===== config.mk =====
export PLATFORM = ihp-sg13g2
export DESIGN_NAME = uno_seq_ctrl
export DESIGN_NICKNAME = d
export VERILOG_FILES = /design/src/rtl/uno_seq_ctrl.sv
export SDC_FILE = /design/constraint.sdc
export NUM_CORES = 1
export LEC_CHECK = 0
export ABC_AREA = 1
export BUFFER_PORTS_ARGS = -buffer_cell sg13g2_buf_2
export CAP_MARGIN = 5
export CORE_AREA = 18 18 138 117
export CTS_CLUSTER_SIZE = 8
export DETAILED_ROUTE_END_ITERATION = 12
export DIE_AREA = 0 0 156 135
export PLACE_DENSITY_LB_ADDON = 0.08
export SKIP_CTS_REPAIR_TIMING = 1
export SYNTH_ARGS = -nofsm -noshare
export SYNTH_HDL_FRONTEND = slang
export SYNTH_SLANG_ARGS = --single-unit
export TNS_END_PERCENT = 5

===== constraint.sdc =====
create_clock -name clk -period 1.3 [get_ports clk]
set_clock_uncertainty 0.15 [all_clocks]
set_input_delay 0.13 -clock clk [delete_from_list [all_inputs] [get_ports clk]]
set_output_delay 0.13 -clock clk [all_outputs]
set_load 0.02 [all_outputs]

===== src/rtl/uno_seq_ctrl.sv =====
// -----------------------------------------------------------------------------
// uno_seq_ctrl
// Sequencer for unary (div/exp/log) evaluation on the shared PE datapath.
// It takes one unary request at a time and drives the variable-generator mode
// and operand. It then steps the MAC through a Horner series, counting the
// coefficient index down, and reports completion on a valid/ready handshake.
// It never starts while GEMM owns the array. It holds mode 00 (GEMM) outside
// the LOAD/ITER/DRAIN states.
//
// Ports
//   clk, rst_n            clock, asynchronous active-low reset
//   req_valid/req_ready   request handshake (req_ready is combinational)
//   req_op                01 div, 10 exp, 11 log, 00 illegal
//   req_x                 operand (Q5.10 signed)
//   gemm_busy_i           GEMM currently owns the array
//   gemm_uno_o, x_o       mode and operand to the variable generator
//   mac_en_o, mac_clr_o   MAC accumulate enable / accumulator clear
//   coef_idx_o            coefficient ROM index, valid while mac_en_o
//   busy_o                sequencer is not idle
//   done_valid/done_ready completion handshake, done_err flags op 00
// -----------------------------------------------------------------------------
module uno_seq_ctrl #(
  parameter int MUL_BW    = 16,
  parameter int CNT_BW    = 4,
  parameter int DIV_TERMS = 8,
  parameter int EXP_TERMS = 6,
  parameter int LOG_TERMS = 10,
  parameter int VAR_LAT   = 1,
  parameter int MAC_LAT   = 2
) (
  input  logic              clk,
  input  logic              rst_n,
  input  logic              req_valid,
  output logic              req_ready,
  input  logic [1:0]        req_op,
  input  logic [MUL_BW-1:0] req_x,
  input  logic              gemm_busy_i,
  output logic [1:0]        gemm_uno_o,
  output logic [MUL_BW-1:0] x_o,
  output logic              mac_en_o,
  output logic              mac_clr_o,
  output logic [CNT_BW-1:0] coef_idx_o,
  output logic              busy_o,
  output logic              done_valid,
  input  logic              done_ready,
  output logic              done_err
);

  typedef enum logic [2:0] {
    S_IDLE  = 3'd0,
    S_LOAD  = 3'd1,
    S_ITER  = 3'd2,
    S_DRAIN = 3'd3,
    S_DONE  = 3'd4
  } state_t;

  // The counter holds "cycles remaining in this state minus one" and is
  // reloaded on every state entry, so a single counter serves all phases.
  localparam logic [CNT_BW-1:0] CNT_ZERO  = {CNT_BW{1'b0}};
  localparam logic [CNT_BW-1:0] CNT_ONE   = CNT_BW'(1);
  localparam logic [CNT_BW-1:0] LOAD_CNT  = CNT_BW'(VAR_LAT);
  localparam logic [CNT_BW-1:0] DRAIN_CNT = CNT_BW'((MAC_LAT > 0) ? MAC_LAT - 1 : 0);
  localparam logic [CNT_BW-1:0] DIV_LAST  = CNT_BW'(DIV_TERMS - 1);
  localparam logic [CNT_BW-1:0] EXP_LAST  = CNT_BW'(EXP_TERMS - 1);
  localparam logic [CNT_BW-1:0] LOG_LAST  = CNT_BW'(LOG_TERMS - 1);
  localparam logic [MUL_BW-1:0] X_ZERO    = {MUL_BW{1'b0}};

  state_t            state_r;
  logic [CNT_BW-1:0] cnt_r;

  // Highest coefficient index (N-1) for the latched op.
  function automatic logic [CNT_BW-1:0] last_idx(input logic [1:0] op);
    case (op)
      2'b01:   last_idx = DIV_LAST;
      2'b10:   last_idx = EXP_LAST;
      2'b11:   last_idx = LOG_LAST;
      default: last_idx = CNT_ZERO;
    endcase
  endfunction

  // GEMM wins the array whenever it is busy while we are idle.
  assign req_ready = (state_r == S_IDLE) && !gemm_busy_i;

  // Sequencer FSM with all outputs registered.
  always_ff @(posedge clk or negedge rst_n) begin
    if (!rst_n) begin
      state_r    <= S_IDLE;
      cnt_r      <= CNT_ZERO;
      gemm_uno_o <= 2'b00;
      x_o        <= X_ZERO;
      mac_en_o   <= 1'b0;
      mac_clr_o  <= 1'b0;
      coef_idx_o <= CNT_ZERO;
      busy_o     <= 1'b0;
      done_valid <= 1'b0;
      done_err   <= 1'b0;
    end else begin
      case (state_r)
        S_IDLE: begin
          if (req_valid && req_ready) begin
            busy_o <= 1'b1;
            if (req_op == 2'b00) begin
              // An illegal op skips the datapath and only reports the error.
              state_r    <= S_DONE;
              done_valid <= 1'b1;
              done_err   <= 1'b1;
            end else begin
              state_r    <= S_LOAD;
              cnt_r      <= LOAD_CNT;
              gemm_uno_o <= req_op;
              x_o        <= req_x;
            end
          end
        end

        S_LOAD: begin
          if (cnt_r == CNT_ZERO) begin
            // gemm_uno_o still holds the latched op here.
            state_r    <= S_ITER;
            cnt_r      <= last_idx(gemm_uno_o);
            coef_idx_o <= last_idx(gemm_uno_o);
            mac_en_o   <= 1'b1;
            mac_clr_o  <= 1'b1;
          end else begin
            cnt_r <= cnt_r - CNT_ONE;
          end
        end

        S_ITER: begin
          mac_clr_o <= 1'b0;
          if (cnt_r == CNT_ZERO) begin
            // Stop at index 0 so the counter never wraps.
            mac_en_o   <= 1'b0;
            coef_idx_o <= CNT_ZERO;
            if (MAC_LAT > 0) begin
              state_r <= S_DRAIN;
              cnt_r   <= DRAIN_CNT;
            end else begin
              state_r    <= S_DONE;
              done_valid <= 1'b1;
              gemm_uno_o <= 2'b00;
              x_o        <= X_ZERO;
            end
          end else begin
            cnt_r      <= cnt_r - CNT_ONE;
            coef_idx_o <= cnt_r - CNT_ONE;
            mac_en_o   <= 1'b1;
          end
        end

        S_DRAIN: begin
          if (cnt_r == CNT_ZERO) begin
            // Leaving the array: mode returns to GEMM while the result waits.
            state_r    <= S_DONE;
            done_valid <= 1'b1;
            gemm_uno_o <= 2'b00;
            x_o        <= X_ZERO;
          end else begin
            cnt_r <= cnt_r - CNT_ONE;
          end
        end

        S_DONE: begin
          if (done_ready) begin
            state_r    <= S_IDLE;
            busy_o     <= 1'b0;
            done_valid <= 1'b0;
            done_err   <= 1'b0;
            gemm_uno_o <= 2'b00;
            x_o        <= X_ZERO;
          end
        end

        default: begin
          state_r    <= S_IDLE;
          cnt_r      <= CNT_ZERO;
          gemm_uno_o <= 2'b00;
          x_o        <= X_ZERO;
          mac_en_o   <= 1'b0;
          mac_clr_o  <= 1'b0;
          coef_idx_o <= CNT_ZERO;
          busy_o     <= 1'b0;
          done_valid <= 1'b0;
          done_err   <= 1'b0;
        end
      endcase
    end
  end

endmodule


* Word-level counts from Yosys, hierarchy flattened *
Cells that the tools add are included.

operators by class
  add/subtract/negate cells = 1
  equal/unequal tests = 15
  muxes and demuxes = 38
  bitwise logic cells = 4
  reductions and logical operators = 16

operators by type and width
  kind                                               count
  two-way mux 16 bit                                 4
  case mux 16 bit (4 select lines)                   1
  two-way mux 4 bit                                  7
  case mux 4 bit (3 select lines)                    2
  case mux 4 bit (5 select lines)                    1
  two-way mux 3 bit                                  6
  case mux 3 bit (5 select lines)                    1
  AND reduction 5 bit                                3
  != test 2 bit (second input constant)              6
  case mux 1 bit (3 select lines)                    3
  two-way mux 2 bit                                  4
  case mux 2 bit (4 select lines)                    1
  AND reduction 4 bit                                2
  == test 3 x 2 -> 1 bit (second input constant)     2
  two-way mux 1 bit                                  6
  OR reduction 3 bit                                 2
  == test 2 bit (second input constant)              2
  zero test 4 bit                                    1
  != test 2 x 1 -> 1 bit (second input constant)     2
  NOT 1 bit                                          4
  case mux 1 bit (4 select lines)                    1
  subtractor 4 x 1 -> 4 bit (second input constant)  1
  == test 3 x 1 -> 1 bit (second input constant)     1
  == test 3 bit (second input constant)              1
  other kinds (9)                                    10

word-level totals
  register bits after elaboration = 34
  input bits = 23
  output and inout bits = 28
  word-level logic and storage cells = 84

* Logic depth before layout (Yosys ltp) *
Gate-level depths: netlist of run 1.

  depth after elaboration = 5
  mapped depth = 10
  gate-level depth less buffers = 9

* Least setup slack after synthesis of run 1 *
Ideal clock, no wire load.

  path kind = register -> register
  start point = register cnt_r[0]
  end point = register gemm_uno_o[1]
  library setup time = 120 ps
  arrival = 956 ps
  required time = 1,030 ps
  setup slack = 74 ps
  stages on the path, launching flop included = 10
  buffers on the path = 3
  clock period less this slack = 1,226 ps
  cell sequence = dfrbpq_1 nor2_2 nand3_1 buf_4 a21oi_2 nand3_1 buf_4 buf_8 nand2_2 nand2_1

on the way
  word-level cells in the longest chain between the ends = 3

RTL lines
  item                                  line  text
  from (decl)                           69    logic [CNT_BW-1:0] cnt_r;
  from (signal assigned)                120   cnt_r <= last_idx(gemm_uno_o);
  from (signal assigned)                125   cnt_r <= cnt_r - CNT_ONE;
  from (signal assigned)                145   cnt_r <= cnt_r - CNT_ONE;
  zero test 4 bit                       152   if (cnt_r == CNT_ZERO) begin
  != test 2 bit (no source line)        -
  AND reduction 5 bit (no source line)  -
  to (signal assigned)                  110   gemm_uno_o <= req_op;
  to (decl)                             38    output logic [1:0] gemm_uno_o,

Every way passes these cells.
A chain may end at the register's enable or synchronous reset.

* Worst setup path in the final report of run 1 *
  start point = input req_op[1]
  end point = register x_o[10]

on the way
  word-level cells in the longest chain between the ends = 3

RTL lines
  item                                  line  text
  from (decl)                           35    input logic [1:0] req_op,
  zero test 2 bit                       102   if (req_op == 2'b00) begin
  != test 2 bit (no source line)        -
  AND reduction 5 bit (no source line)  -
  to (signal assigned)                  111   x_o <= req_x;
  to (decl)                             39    output logic [MUL_BW-1:0] x_o,

Every way passes these cells.

==> results of run 1 <==
## tightest hold or removal path, stage by stage
cell	delay [ns]
buf_2	0.06
nor2_1	0.07
nor2b_1	0.10
a21o_1	0.08
## layer usage
layer | global-route usage | part of all wire | vias up
Metal5 | 0 | 0 | -
Metal4 | 0 | 0.0050 | 0
Metal3 | 0.0938 | 0.49 | 6
Metal2 | 0.108 | 0.51 | 763
Metal1 | - | - | 996
## registers in the layout, summed over array words and instances, names as in the netlist
| register | flops |
|---|---|
| gemm_uno_o | 2 |
| state_r | 3 |
| done_valid | 1 |
| done_err | 1 |
| cnt_r | 4 |
| busy_o | 1 |
| mac_clr_o | 1 |
| x_o | 16 |
| coef_idx_o | 4 |
| mac_en_o | 1 |
## worst max-delay path by stage
stage | startpoint | end | cells past startpoint
global placement | state_r[2]$_DFFE_PN0P_ | x_o[0]$_DFFE_PN0P_ | 8
finish | req_op[1] | x_o[10]$_DFFE_PN0P_ | 11
CTS | state_r[2]$_DFFE_PN0P_ | x_o[13]$_DFFE_PN0P_ | 8
global route | state_r[0]$_DFFE_PN0P_ | x_o[8]$_DFFE_PN0P_ | 10
detailed placement | state_r[2]$_DFFE_PN0P_ | gemm_uno_o[0]$_DFFE_PN0P_ | 8
floorplan | cnt_r[0]$_DFFE_PN0P_ | gemm_uno_o[1]$_DFFE_PN0P_ | 9
## final cells by class
type / count / area share
clock buffer: 9 / 0.0288
clock inverter: 6 / 0.00720
inverter: 21 / 0.0260
multi-input combinational: 161 / 0.309
sequential: 34 / 0.368
timing repair buffer: 115 / 0.261
## synth_stat cells
| library cell | number |
|---|---|
| buf_4 | 2 |
| nor2_2 | 4 |
| nand2_1 | 72 |
| nor2b_1 | 3 |
| nor2_1 | 15 |
| inv_2 | 2 |
| nand2_2 | 11 |
| nand2b_1 | 4 |
| buf_1 | 3 |
| a22oi_1 | 2 |
| a21oi_1 | 5 |
| dfrbpq_1 | 34 |
| xnor2_1 | 2 |
| and2_1 | 1 |
| nor3_1 | 1 |
| buf_2 | 2 |
| o21ai_1 | 13 |
| a21oi_2 | 1 |
| nand3_1 | 9 |
| nand4_1 | 16 |
| buf_8 | 1 |
| xor2_1 | 1 |
| a21o_1 | 1 |
| inv_1 | 19 |
## through the flow
step                utilization  worst slack (ns)  area, sq um
CTS                       0.366            0.0314         4130
global placement          0.351            0.0287         3970
global route              0.401           0.00307         4530
finish                    0.401            0.0853         4530
detailed placement        0.351            0.0425         3970
floorplan                     -            0.0740         3260
## cells by family (layout without fill, tap and decap cells)
family	count (synthesis)	count (layout)	synth area share
xor gates and xnor gates	3	3	0.0133
AOI/OAI and AO/OA	22	22	0.0650
buffers and inverters	29	151	0.0645
DFF	34	34	0.510
and+or+nand+nor	136	136	0.347
## power groups by stage
stage | clock network, W | registers (W) | logic, W
floorplan | 0 | 0.00247 | 0.00132
global placement | 0 | 0.00229 | 0.00248
detailed placement | 0 | 0.00229 | 0.00246
CTS | 0.000554 | 0.00227 | 0.00247
global route | 0.000607 | 0.00231 | 0.00291
finish | 0.000529 | 0.00227 | 0.00259
==> summary.md, run 1 <==
| Metric | Value |
|---|---|
| CTS H-tree lvls | `3` |
| Final hold slack | `0.0985 ns` |
| Routed wire per std cell | `roughly 21 um` |
| Seq pwr share | `0.421` |
| Worst r2r path cells | `9` |
| Largest area contributor in the netlist | `dfrbpq_1` |
| Yosys reg bits | `34` |
| GR Overflow Total | `0` |
| Clock root buffer | `buf_4` |
| Largest net degree at the start of global routing | `9` |
| Ports | `51` |
| Placer Congestion | `0.521` |
| DRC | `0` |
| CTS tree | `done` |
| Clock network power share | `0.098` |
| Slowest stage delay, CP | `about 0.36 ns` |
| Fin. Hold Viols | `0` |
| Bufs and invs on worst path | `6` |
| Run status | `completed` |
| Area grow syn2layout | `38.9%` |
| Metal4 WL | `roughly 37 um` |
| GRT Util Overall | `0.0502` |
| Mapped Nets | `247` |
| ANT nets after route | `0` |
| Well Taps | `0` |
| Critical path's most frequent cell | `nand2_1` |
| IO Port Bufs | `50` |
| RSZ-0062 raised after global routing | `false` |
| Most frequent cells in the layout | `nand2_1, buf_2, dfrbpq_1, buf_1, inv_1` |
| Slew @ Worst Pin | `about 0.23 ns` |
| Starting Density | `0.289` |
| Logic pwr share | `0.480` |
| Register area | `1670 sq um` |
| Mapped Area | `3260 sq um` |
| Horiz. Die Dim | `around 160 um` |
| Worst Setup End Kind | `flip-flop` |
| Vias in the first global route | `about 1,900` |
| Crit path time final | `between 1 and 1.5 ns` |
| Net switching power | `about 0.0019 W` |
| Num CTS Buffers | `9` |
| Rel. slew slack | `0.910` |
| RR Startpoint | `state_r[1]$_DFFE_PN0P_` |
| Max Buffers Root-to-Sink | `2` |
| Commonest non-fill, non-tap cell in the layout | `nand2_1` |
| Clk pin slew, worst setup/hold paths | `0.04 ns` |
| Reg2Reg Setup Slack | `~0.11 ns` |
| Worst Hold Class | `in -> reg` |
| Hold depth | `4` |
| Worst path required time | `1.26 ns` |
| Max VDD drop | `15.1 mV` |
| Slew Viols, Final | `0` |
| Distinct cells, synth | `24` |
| Final setup fails | `0` |
| Metal2 WL | `3.76 mm` |
| Switching power share of the total | `0.361` |
| Final period util | `0.934` |
| Total negative slack | `0 ns` |
| Rows | `25` |
| Via count | `around 1,800` |
| 1st-pass router iterations | `4` |
| Tot Pwr | `0.00539 W` |
| Final #Nets | `365` |
| Multi-input logic area | `1400 sq um` |
| Startpoint Class | `input port` |
| CTS sink cnt | `34` |
| DPL Wire Length | `around 5.9 mm` |
| Crit Path Class | `in -> reg` |
| Max Fclk | `823 MHz` |
| Layout fillers | `~750` |
| Placed cell count | `306` |
| Syn avg cell area | `14.6 sq um` |
| Routed WL | `7.42 mm` |
| Pint | `0.00344 W` |
| Synth top area share | `0.510` |
| LEAKAGE | `442 nW` |
| YS warnings | `1` |
| Initial antenna violation count | `0` |
| R2R Path End | `x_o[10]$_DFFE_PN0P_` |
| Pwr/cell area | `1190 nW/um^2` |
| Register area share after synthesis | `0.510` |
| Critical Path AT | `about 1.2 ns` |
| Top Family by Delay on Critical Path | `buffers and inverters` |
| Critical Path, Cell by Cell | `dlygate4sd3_1, buf_2, inv_1, nand2_1, nor2_1, inv_1, nand3_1, buf_4, buf_4, nand2_1, nand2_1` |
| First-pass GRT wire length | `11.6 mm` |
| Hold_sp | `gemm_busy_i` |
| Final cell count without fillers | `346` |
| Top cells by area, synth | `dfrbpq_1, nand2_1, nand4_1` |
| DRT iter0 DRCs | `83` |
| Vias per cell | `slightly above 5` |
| Ant diodes | `0` |
| Crit-path max FO | `7` |
| WL Metal3 | `3.62 mm` |
| Core area | `about 11,000 sq um` |
| Max-fanout violation count | `0` |
| Hold endpoint | `busy_o$_DFFE_PN0P_` |
| Die height | `135 um` |
| # Max-Cap Violations | `0` |
| Critical-path top delay cell | `dlygate4sd3_1` |
| Die ar. | `21,100 sq um` |
| Clk Latency, worst-skew pair | `0.22 ns` |
| Gate Count Post-Synth | `224` |
| Share of layout cells above drive strength 1 | `0.272` |
Note: power is estimated with default switching activity, not from simulation.
==> run 2, diff against run 1 <==
--- a/config.mk
+++ b/config.mk
@@ -12,6 +12,7 @@
 export CTS_CLUSTER_SIZE = 8
 export DETAILED_ROUTE_END_ITERATION = 12
 export DIE_AREA = 0 0 156 135
+export MAX_ROUTING_LAYER = Metal4
 export PLACE_DENSITY_LB_ADDON = 0.08
 export SKIP_CTS_REPAIR_TIMING = 1
 export SYNTH_ARGS = -nofsm -noshare
==> run 2 against run 1 <==
- critical path depth stayed put
- power is 0.88% lower
- die area stayed put
- non-clock buffer count stayed put
- worst hold slack worse by 0.0080 ns
- register-to-register slack worse by 0.02 ns
- via count stayed put
- maximum frequency is 0.89% lower
==> summary.md, run 2 (synthesis gave the netlist of run 1 again) <==
| Metric | Value |
|---|---|
| Run status | `completed (unchanged)` |
| Vias in the first global route | `1,913 (was 1,912)` |
| Core area | `11,300 sq um (unchanged)` |
| Layout fillers | `754 (was 749)` |
| Initial antenna violation count | `0 (unchanged)` |
| Routed WL | `7.44 mm (was 7.42 mm)` |
| Slew @ Worst Pin | `0.226 ns (was 0.227 ns)` |
| Fin. Hold Viols | `0 (unchanged)` |
| Area grow syn2layout | `38.4% (was 38.9%)` |
| Total negative slack | `0 ns (unchanged)` |
| DPL Wire Length | `5.91 mm (unchanged)` |
| Worst path required time | `1.26 ns (about the same)` |
| Die ar. | `21,100 sq um (unchanged)` |
| Rel. slew slack | `0.910 (about the same)` |
| Placed inst area | `3970 sq um (unchanged)` |
| Crit path time final | `1.23 ns (was 1.21 ns)` |
| Pint | `0.00340 W (was 0.00344 W)` |
| RSZ-0062 raised after global routing | `true (was false)` |
| Final setup fails | `0 (unchanged)` |
| CTS tree | `done (unchanged)` |
| GRT Util Overall | `0.0701 (was 0.0502)` |
| Commonest non-fill, non-tap cell in the layout | `nand2_1 (unchanged)` |
| Net switching power | `0.00194 W (about the same)` |
| Max-fanout violation count | `0 (unchanged)` |
| Routed wire per std cell | `21.5 um (was 21.4 um)` |
| Clk pin slew, worst setup/hold paths | `0.04 ns (about the same)` |
| Ant diodes | `0 (unchanged)` |
| Switching power share of the total | `0.363 (was 0.361)` |
| Most frequent cells in the layout | `nand2_1, buf_2, dfrbpq_1, buf_1, inv_1 (unchanged)` |
| # Max-Cap Violations | `0 (unchanged)` |
| GR Overflow Total | `0 (unchanged)` |
| Via count | `1,765 (unchanged)` |
| CTS H-tree lvls | `3 (unchanged)` |
| Placed cell count | `306 (unchanged)` |
| Largest register by flop count | `x_o (unchanged)` |
| ANT nets after route | `0 (unchanged)` |
| Rows | `25 (unchanged)` |
| CP Launch Point | `req_op[1] (unchanged)` |
| Ports | `51 (unchanged)` |
| Well Taps | `0 (unchanged)` |
| Placer Congestion | `0.647 (was 0.521)` |
| Startpoint Class | `input port (unchanged)` |
| Hold_sp | `gemm_busy_i (unchanged)` |
| Critical Path AT | `1.18 ns (was 1.17 ns)` |
| Crit Path Class | `in -> reg (unchanged)` |
| DRT iter0 DRCs | `84 (was 83)` |
| Largest net degree at the start of global routing | `9 (unchanged)` |
| LEAKAGE | `441 nW (was 442 nW)` |
| First-pass GRT wire length | `11.6 mm (about the same)` |
| Vias per cell | `5.10 (unchanged)` |
| Starting Density | `0.289 (unchanged)` |
| Largest registers | `x_o: 16 flops, cnt_r: 4 flops, coef_idx_o: 4 flops (unchanged)` |
| Clock network power share | `0.099 (was 0.098)` |
| Max Fclk | `816 MHz (was 823 MHz)` |
| Multi-input logic area | `1400 sq um (unchanged)` |
| Pwr/cell area | `1180 nW/um^2 (was 1190 nW/um^2)` |
| Final #Nets | `365 (unchanged)` |
| Worst Setup End Kind | `flip-flop (unchanged)` |
| IO Port Bufs | `50 (unchanged)` |
| Tot Pwr | `0.00534 W (was 0.00539 W)` |
| Largest register FFs | `16 (unchanged)` |
| Logic pwr share | `0.476 (was 0.480)` |
| Num CTS Buffers | `9 (unchanged)` |
| 1st-pass router iterations | `4 (unchanged)` |
| Clock root buffer | `buf_4 (unchanged)` |
| Final Instance Area | `4520 sq um (was 4530 sq um)` |
| RR Startpoint | `state_r[1]$_DFFE_PN0P_ (unchanged)` |
| Slew Viols, Final | `0 (unchanged)` |
| Die height | `135 um (unchanged)` |
| CTS sink cnt | `34 (unchanged)` |
| Register area | `1670 sq um (unchanged)` |
| Share of layout cells above drive strength 1 | `0.269 (was 0.272)` |
| Max Buffers Root-to-Sink | `2 (unchanged)` |
| Seq pwr share | `0.425 (was 0.421)` |
| Clk Latency, worst-skew pair | `0.22 ns (about the same)` |
| Final cell count without fillers | `346 (unchanged)` |
| DRC | `0 (unchanged)` |
| Crit-path max FO | `5 (was 7)` |
| Horiz. Die Dim | `156 um (unchanged)` |
| Worst Hold Class | `in -> reg (unchanged)` |
| Final period util | `0.943 (was 0.934)` |
| Max VDD drop | `15.0 mV (was 15.1 mV)` |
==> run 2: cell count changes in the layout (fill, tap and decap cells not counted) <==
cell	previous run	this run
buf_8	1	0
buf_1	32	33
==> run 2: area by class of cell <==
cell class	count	area share
inverter	21	0.0261
clock buffer	9	0.0289
multi-input combinational	161	0.310
clock inverter	6	0.00723
sequential	34	0.369
timing repair buffer	115	0.258
==> run 2: path summary, 6_finish.rpt <==
kind / slack (ns) / to / depth (start not counted)
worst max register to register: 0.09 / x_o[12]$_DFFE_PN0P_ / 9
min in group asynchronous: 0.36 / done_valid$_DFFE_PN0P_ / 2
max in group asynchronous: 0.34 / coef_idx_o[0]$_DFFE_PN0P_ / 3
worst min register to register: 0.14 / coef_idx_o[3]$_DFFE_PN0P_ / 2
worst max-delay path: 0.07 / x_o[12]$_DFFE_PN0P_ / 11
worst min-delay path: 0.09 / busy_o$_DFFE_PN0P_ / 4
==> run 2: per-layer routing <==
metal	track usage	routed length (um)	vias to the layer above
Metal5	-	0	-
Metal4	0	64	0
Metal3	0.0934	3630	10
Metal2	0.109	3740	765
Metal1	-	-	990
==> run 2: metrics by stage <==
| stage | hold slack, ns | setup slack [ns] | utilization |
|---|---|---|---|
| 2_1_floorplan | 0.0610 | 0.0740 | - |
| 3_3_place_gp | 0.128 | 0.0287 | 0.351 |
| 3_5_place_dp | 0.130 | 0.0425 | 0.351 |
| 4_1_cts | -0.108 | 0.0314 | 0.366 |
| 5_1_grt | 0.0913 | -0.00952 | 0.400 |
| 6_report | 0.0905 | 0.0743 | 0.400 |
==> run 2: critical path, stage by stage <==
cell and delay (ns):
dlygate4sd3_1 0.36, buf_2 0.08, inv_1 0.03, nand2_1 0.06
nor2_1 0.10, inv_1 0.06, nand3_1 0.04, buf_4 0.10
buf_2 0.13, nand2_2 0.05, nand2_1 0.03
==> run 2: power by group through the flow <==
stage               clock network [W]  logic (W)  registers [W]
detailed placement                  0    0.00246        0.00229
CTS                          0.000554    0.00247        0.00227
global placement                    0    0.00248        0.00229
floorplan                           0    0.00132        0.00247
finish                       0.000530    0.00254        0.00227
global route                 0.000608    0.00286        0.00231
==> run 3, diff against run 2 <==
--- a/config.mk
+++ b/config.mk
@@ -5,14 +5,12 @@
 export SDC_FILE = /design/constraint.sdc
 export NUM_CORES = 1
 export LEC_CHECK = 0
-export ABC_AREA = 1
 export BUFFER_PORTS_ARGS = -buffer_cell sg13g2_buf_2
 export CAP_MARGIN = 5
-export CORE_AREA = 18 18 138 117
+export CORE_AREA = 18 18 137 116
 export CTS_CLUSTER_SIZE = 8
 export DETAILED_ROUTE_END_ITERATION = 12
-export DIE_AREA = 0 0 156 135
-export MAX_ROUTING_LAYER = Metal4
+export DIE_AREA = 0 0 155 134
 export PLACE_DENSITY_LB_ADDON = 0.08
 export SKIP_CTS_REPAIR_TIMING = 1
 export SYNTH_ARGS = -nofsm -noshare
==> run 3 against run 2 <==
- count of clock-buffer cells in the layout unchanged
- die area fell by 1.4%
- worst hold slack is essentially flat
- synthesized area shrank 2.4%
- highest routed layer unchanged
- global-route usage decreased by 2.1 points
- register-to-register slack got worse by 0.05 ns
- critical path depth is 5 lower
- final cell count down 7.5%
- sequential power fell by 3%
==> summary.md, run 3 <==
| Metric | Value |
|---|---|
| Worst r2r path cells | `6 (was 9)` |
| Final Util | `0.390 (was 0.400)` |
| Critical Path, Cell by Cell | `nor4_2, and3_1, nand2b_1, and2_2, buf_1, o21ai_1 (was dlygate4sd3_1, buf_2, inv_1, nand2_1, nor2_1, inv_1, nand3_1, buf_4, buf_2, nand2_2, nand2_1)` |
| Num CTS Buffers | `9 (unchanged)` |
| Synth top area share | `0.523 (was 0.510)` |
| CTS sink cnt | `34 (unchanged)` |
| Top sig layer | `Metal4 (unchanged)` |
| Compound-Gate Fraction of Synth Area | `0.162 (was 0.0650)` |
| RR Startpoint | `cnt_r[3]$_DFFE_PN0P_ (was state_r[1]$_DFFE_PN0P_)` |
| GR Overflow Total | `0 (unchanged)` |
| Total negative slack | `0 ns (unchanged)` |
| Share of layout cells above drive strength 1 | `0.241 (was 0.269)` |
| Combinational family with the most area after synthesis | `simple AND/OR/NAND/NOR gates (unchanged)` |
| Ant diodes | `0 (unchanged)` |
| Critical Path AT | `1.21 ns (was 1.18 ns)` |
| Crit path time final | `1.26 ns (was 1.23 ns)` |
| Largest register by flop count | `x_o (unchanged)` |
| Largest net degree at the start of global routing | `9 (unchanged)` |
| Worst Setup End Kind | `flip-flop (unchanged)` |
| Routed WL | `7.47 mm (was 7.44 mm)` |
| Distinct cells, synth | `28 (was 24)` |
| Gate Count Post-Synth | `201 (was 224)` |
| Placer Congestion | `0.508 (was 0.647)` |
| Mapped Nets | `224 (was 247)` |
| Metal4 WL | `49 um (was 64 um)` |
| # Max-Cap Violations | `0 (unchanged)` |
| Hold_sp | `req_valid (was gemm_busy_i)` |
| Die ar. | `20,800 sq um (was 21,100 sq um)` |
| Max VDD drop | `11.9 mV (was 15.0 mV)` |
| Pwr/cell area | `1100 nW/um^2 (was 1180 nW/um^2)` |
| Top_reg_cell synth | `dfrbpq_1 (unchanged)` |
| Ports | `51 (unchanged)` |
| Max-fanout violation count | `0 (unchanged)` |
| RSZ-0062 raised after global routing | `true (unchanged)` |
| Final Instance Area | `4370 sq um (was 4520 sq um)` |
| Fin. Hold Viols | `0 (unchanged)` |
| Final cell count without fillers | `320 (was 346)` |
| DRC | `0 (unchanged)` |
| Tot Pwr | `0.00481 W (was 0.00534 W)` |
| Worst path required time | `1.26 ns (about the same)` |
| Largest area contributor in the netlist | `dfrbpq_1 (unchanged)` |
| Vias per cell | `5.30 (was 5.10)` |
| Final period util | `0.967 (was 0.943)` |
| Clock root buffer | `buf_4 (unchanged)` |
| Placed cell count | `278 (was 306)` |
| Max Fclk | `795 MHz (was 816 MHz)` |
| Die height | `134 um (was 135 um)` |
| Worst Hold Class | `in -> reg (unchanged)` |
| WL Metal3 | `3.45 mm (was 3.63 mm)` |
| ANT nets after route | `0 (unchanged)` |
| Mapped Area | `3190 sq um (was 3260 sq um)` |
| Largest registers | `x_o: 16 flops, cnt_r: 4 flops, coef_idx_o: 4 flops (unchanged)` |
| Most frequent cells in the layout | `buf_2, buf_1, o21ai_1, dfrbpq_1, inv_1 (was nand2_1, buf_2, dfrbpq_1, buf_1, inv_1)` |
| Well Taps | `0 (unchanged)` |
| Yosys reg bits | `34 (unchanged)` |
| Critical-path top delay cell | `nor4_2 (was dlygate4sd3_1)` |
| Crit-path max FO | `7 (was 5)` |
| Max Buffers Root-to-Sink | `2 (unchanged)` |
| Initial antenna violation count | `0 (unchanged)` |
| Final setup fails | `0 (unchanged)` |
| Most frequent cells after synthesis | `dfrbpq_1, o21ai_1, nand2_1 (was nand2_1, dfrbpq_1, inv_1)` |
| Reg2Reg Setup Slack | `0.04 ns (was 0.09 ns)` |
| IO Port Bufs | `50 (unchanged)` |
| Slew @ Worst Pin | `0.269 ns (was 0.226 ns)` |
| Clk pin slew, worst setup/hold paths | `0.04 ns (about the same)` |
| Hold depth | `5 (was 4)` |
| CTS tree | `done (unchanged)` |
| Top cells by area, synth | `dfrbpq_1, o21ai_1, nand2_1 (was dfrbpq_1, nand2_1, nand4_1)` |
| CTS H-tree lvls | `3 (unchanged)` |
| Routed wire per std cell | `23.3 um (was 21.5 um)` |
| Register area share after synthesis | `0.523 (was 0.510)` |
| DRT iter0 DRCs | `77 (was 84)` |
| Largest register FFs | `16 (unchanged)` |
| Syn avg cell area | `15.9 sq um (was 14.6 sq um)` |
| YS warnings | `1 (unchanged)` |
| LEAKAGE | `449 nW (was 441 nW)` |
| Metal2 WL | `3.97 mm (was 3.74 mm)` |
| Via count | `1,696 (was 1,765)` |
| Clk Latency, worst-skew pair | `0.23 ns (was 0.22 ns)` |
| Placed inst area | `3810 sq um (was 3970 sq um)` |
| Final #Nets | `339 (was 365)` |
| Starting Density | `0.284 (was 0.289)` |
| Crit Path Class | `reg -> reg (was in -> reg)` |
| Rel. slew slack | `0.893 (was 0.910)` |
| Commonest non-fill, non-tap cell in the layout | `buf_2 (was nand2_1)` |
| Slowest stage delay, CP | `0.21 ns (was 0.36 ns)` |
| First-pass GRT wire length | `11.0 mm (was 11.6 mm)` |
| Vias in the first global route | `1,768 (was 1,913)` |
| R2R Path End | `x_o[10]$_DFFE_PN0P_ (was x_o[12]$_DFFE_PN0P_)` |
| Rows | `25 (unchanged)` |
| Area grow syn2layout | `37.3% (was 38.4%)` |
| Simple-gate area share of the yosys netlist | `0.211 (was 0.347)` |
| GRT Util Overall | `0.0487 (was 0.0701)` |
| Startpoint Class | `flip-flop (was input port)` |
| Post-synthesis mux area share | `0.0171 (was 0)` |
| Xor and xnor area share after synthesis | `0.00456 (was 0.0133)` |
| Hold endpoint | `gemm_uno_o[1]$_DFFE_PN0P_ (was busy_o$_DFFE_PN0P_)` |
| Horiz. Die Dim | `155 um (was 156 um)` |
| Slew Viols, Final | `0 (unchanged)` |
| DPL Wire Length | `5.66 mm (was 5.91 mm)` |
| Run status | `completed (unchanged)` |
| 1st-pass router iterations | `4 (unchanged)` |
| Core area | `11,200 sq um (was 11,300 sq um)` |
==> run 3: changes by cell type after synthesis, sizes merged, moves of 4 or more <==
| cell | previous run | this run |
|---|---|---|
| nand2 | 83 | 27 |
| o21ai | 13 | 34 |
| nand4 | 16 | 0 |
| nor3 | 1 | 12 |
| a21oi | 6 | 14 |
| nor2 | 19 | 11 |
| nand3 | 9 | 4 |
| nor4 | 0 | 4 |
==> run 3: cells by family (layout without fill, tap and decap cells) <==
logic type | after synthesis | after routing
muxes | 3 | 3
AOI/OAI and AO/OA | 55 | 55
and+or+nand+nor | 76 | 76
buffers and inverters | 32 | 151
xor gates and xnor gates | 1 | 1
DFF | 34 | 34
==> run 3: stage by stage <==
| stage | hold WS, ns | worst slack, ns |
|---|---|---|
| 2_1_floorplan | 0.0755 | 0.0233 |
| 3_3_place_gp | 0.123 | 0.0407 |
| 3_5_place_dp | 0.124 | 0.0223 |
| 4_1_cts | -0.104 | 0.00148 |
| 5_1_grt | 0.106 | -0.0259 |
| 6_report | 0.0900 | 0.0429 |
==> run 3: layout make-up <==
cell class,instances,area (sq um)
flip-flops and latches,34,1670
clock inverters,6,32.7
multi-input cells,135,1260
clock buffers,9,131
repair buffers,114,1160
inverters,22,120
fillers,732,6830
==> run 3: power breakdown <==
| part | internal [W] | total, W | switching, W |
|---|---|---|---|
| Combinational | 0.000921 | 0.00207 | 0.00115 |
| Clock | 0.000267 | 0.000536 | 0.000268 |
| Sequential | 0.00203 | 0.00220 | 0.000173 |
==> run 3: worst max-delay path, delay by kind of cell (launching register included) <==
| kind | cells | cell delay [ns] |
|---|---|---|
| buffers and inverters | 1 | 0.11 |
| AOI/OAI and AO/OA | 1 | 0.06 |
| and+or+nand+nor | 4 | 0.63 |
| DFF | 1 | 0.19 |
==> run 3: worst max-delay path by stage <==
stage / start / cells after the start / to
final: cnt_r[3]$_DFFE_PN0P_ / 6 / x_o[10]$_DFFE_PN0P_
after global routing: cnt_r[3]$_DFFE_PN0P_ / 6 / x_o[9]$_DFFE_PN0P_
after CTS: state_r[0]$_DFFE_PN0P_ / 4 / req_ready
after detailed placement: cnt_r[0]$_DFFE_PN0P_ / 6 / x_o[14]$_DFFE_PN0P_
after global placement: state_r[0]$_DFFE_PN0P_ / 5 / x_o[9]$_DFFE_PN0P_
after floorplan: cnt_r[0]$_DFFE_PN0P_ / 7 / gemm_uno_o[0]$_DFFE_PN0P_
==> run 3: per-layer routing <==
layer / GRT usage / vias up
Metal5: 0 / -
Metal4: 0.00157 / 0
Metal3: 0.0834 / 8
Metal1: - / 941
Metal2: 0.113 / 747
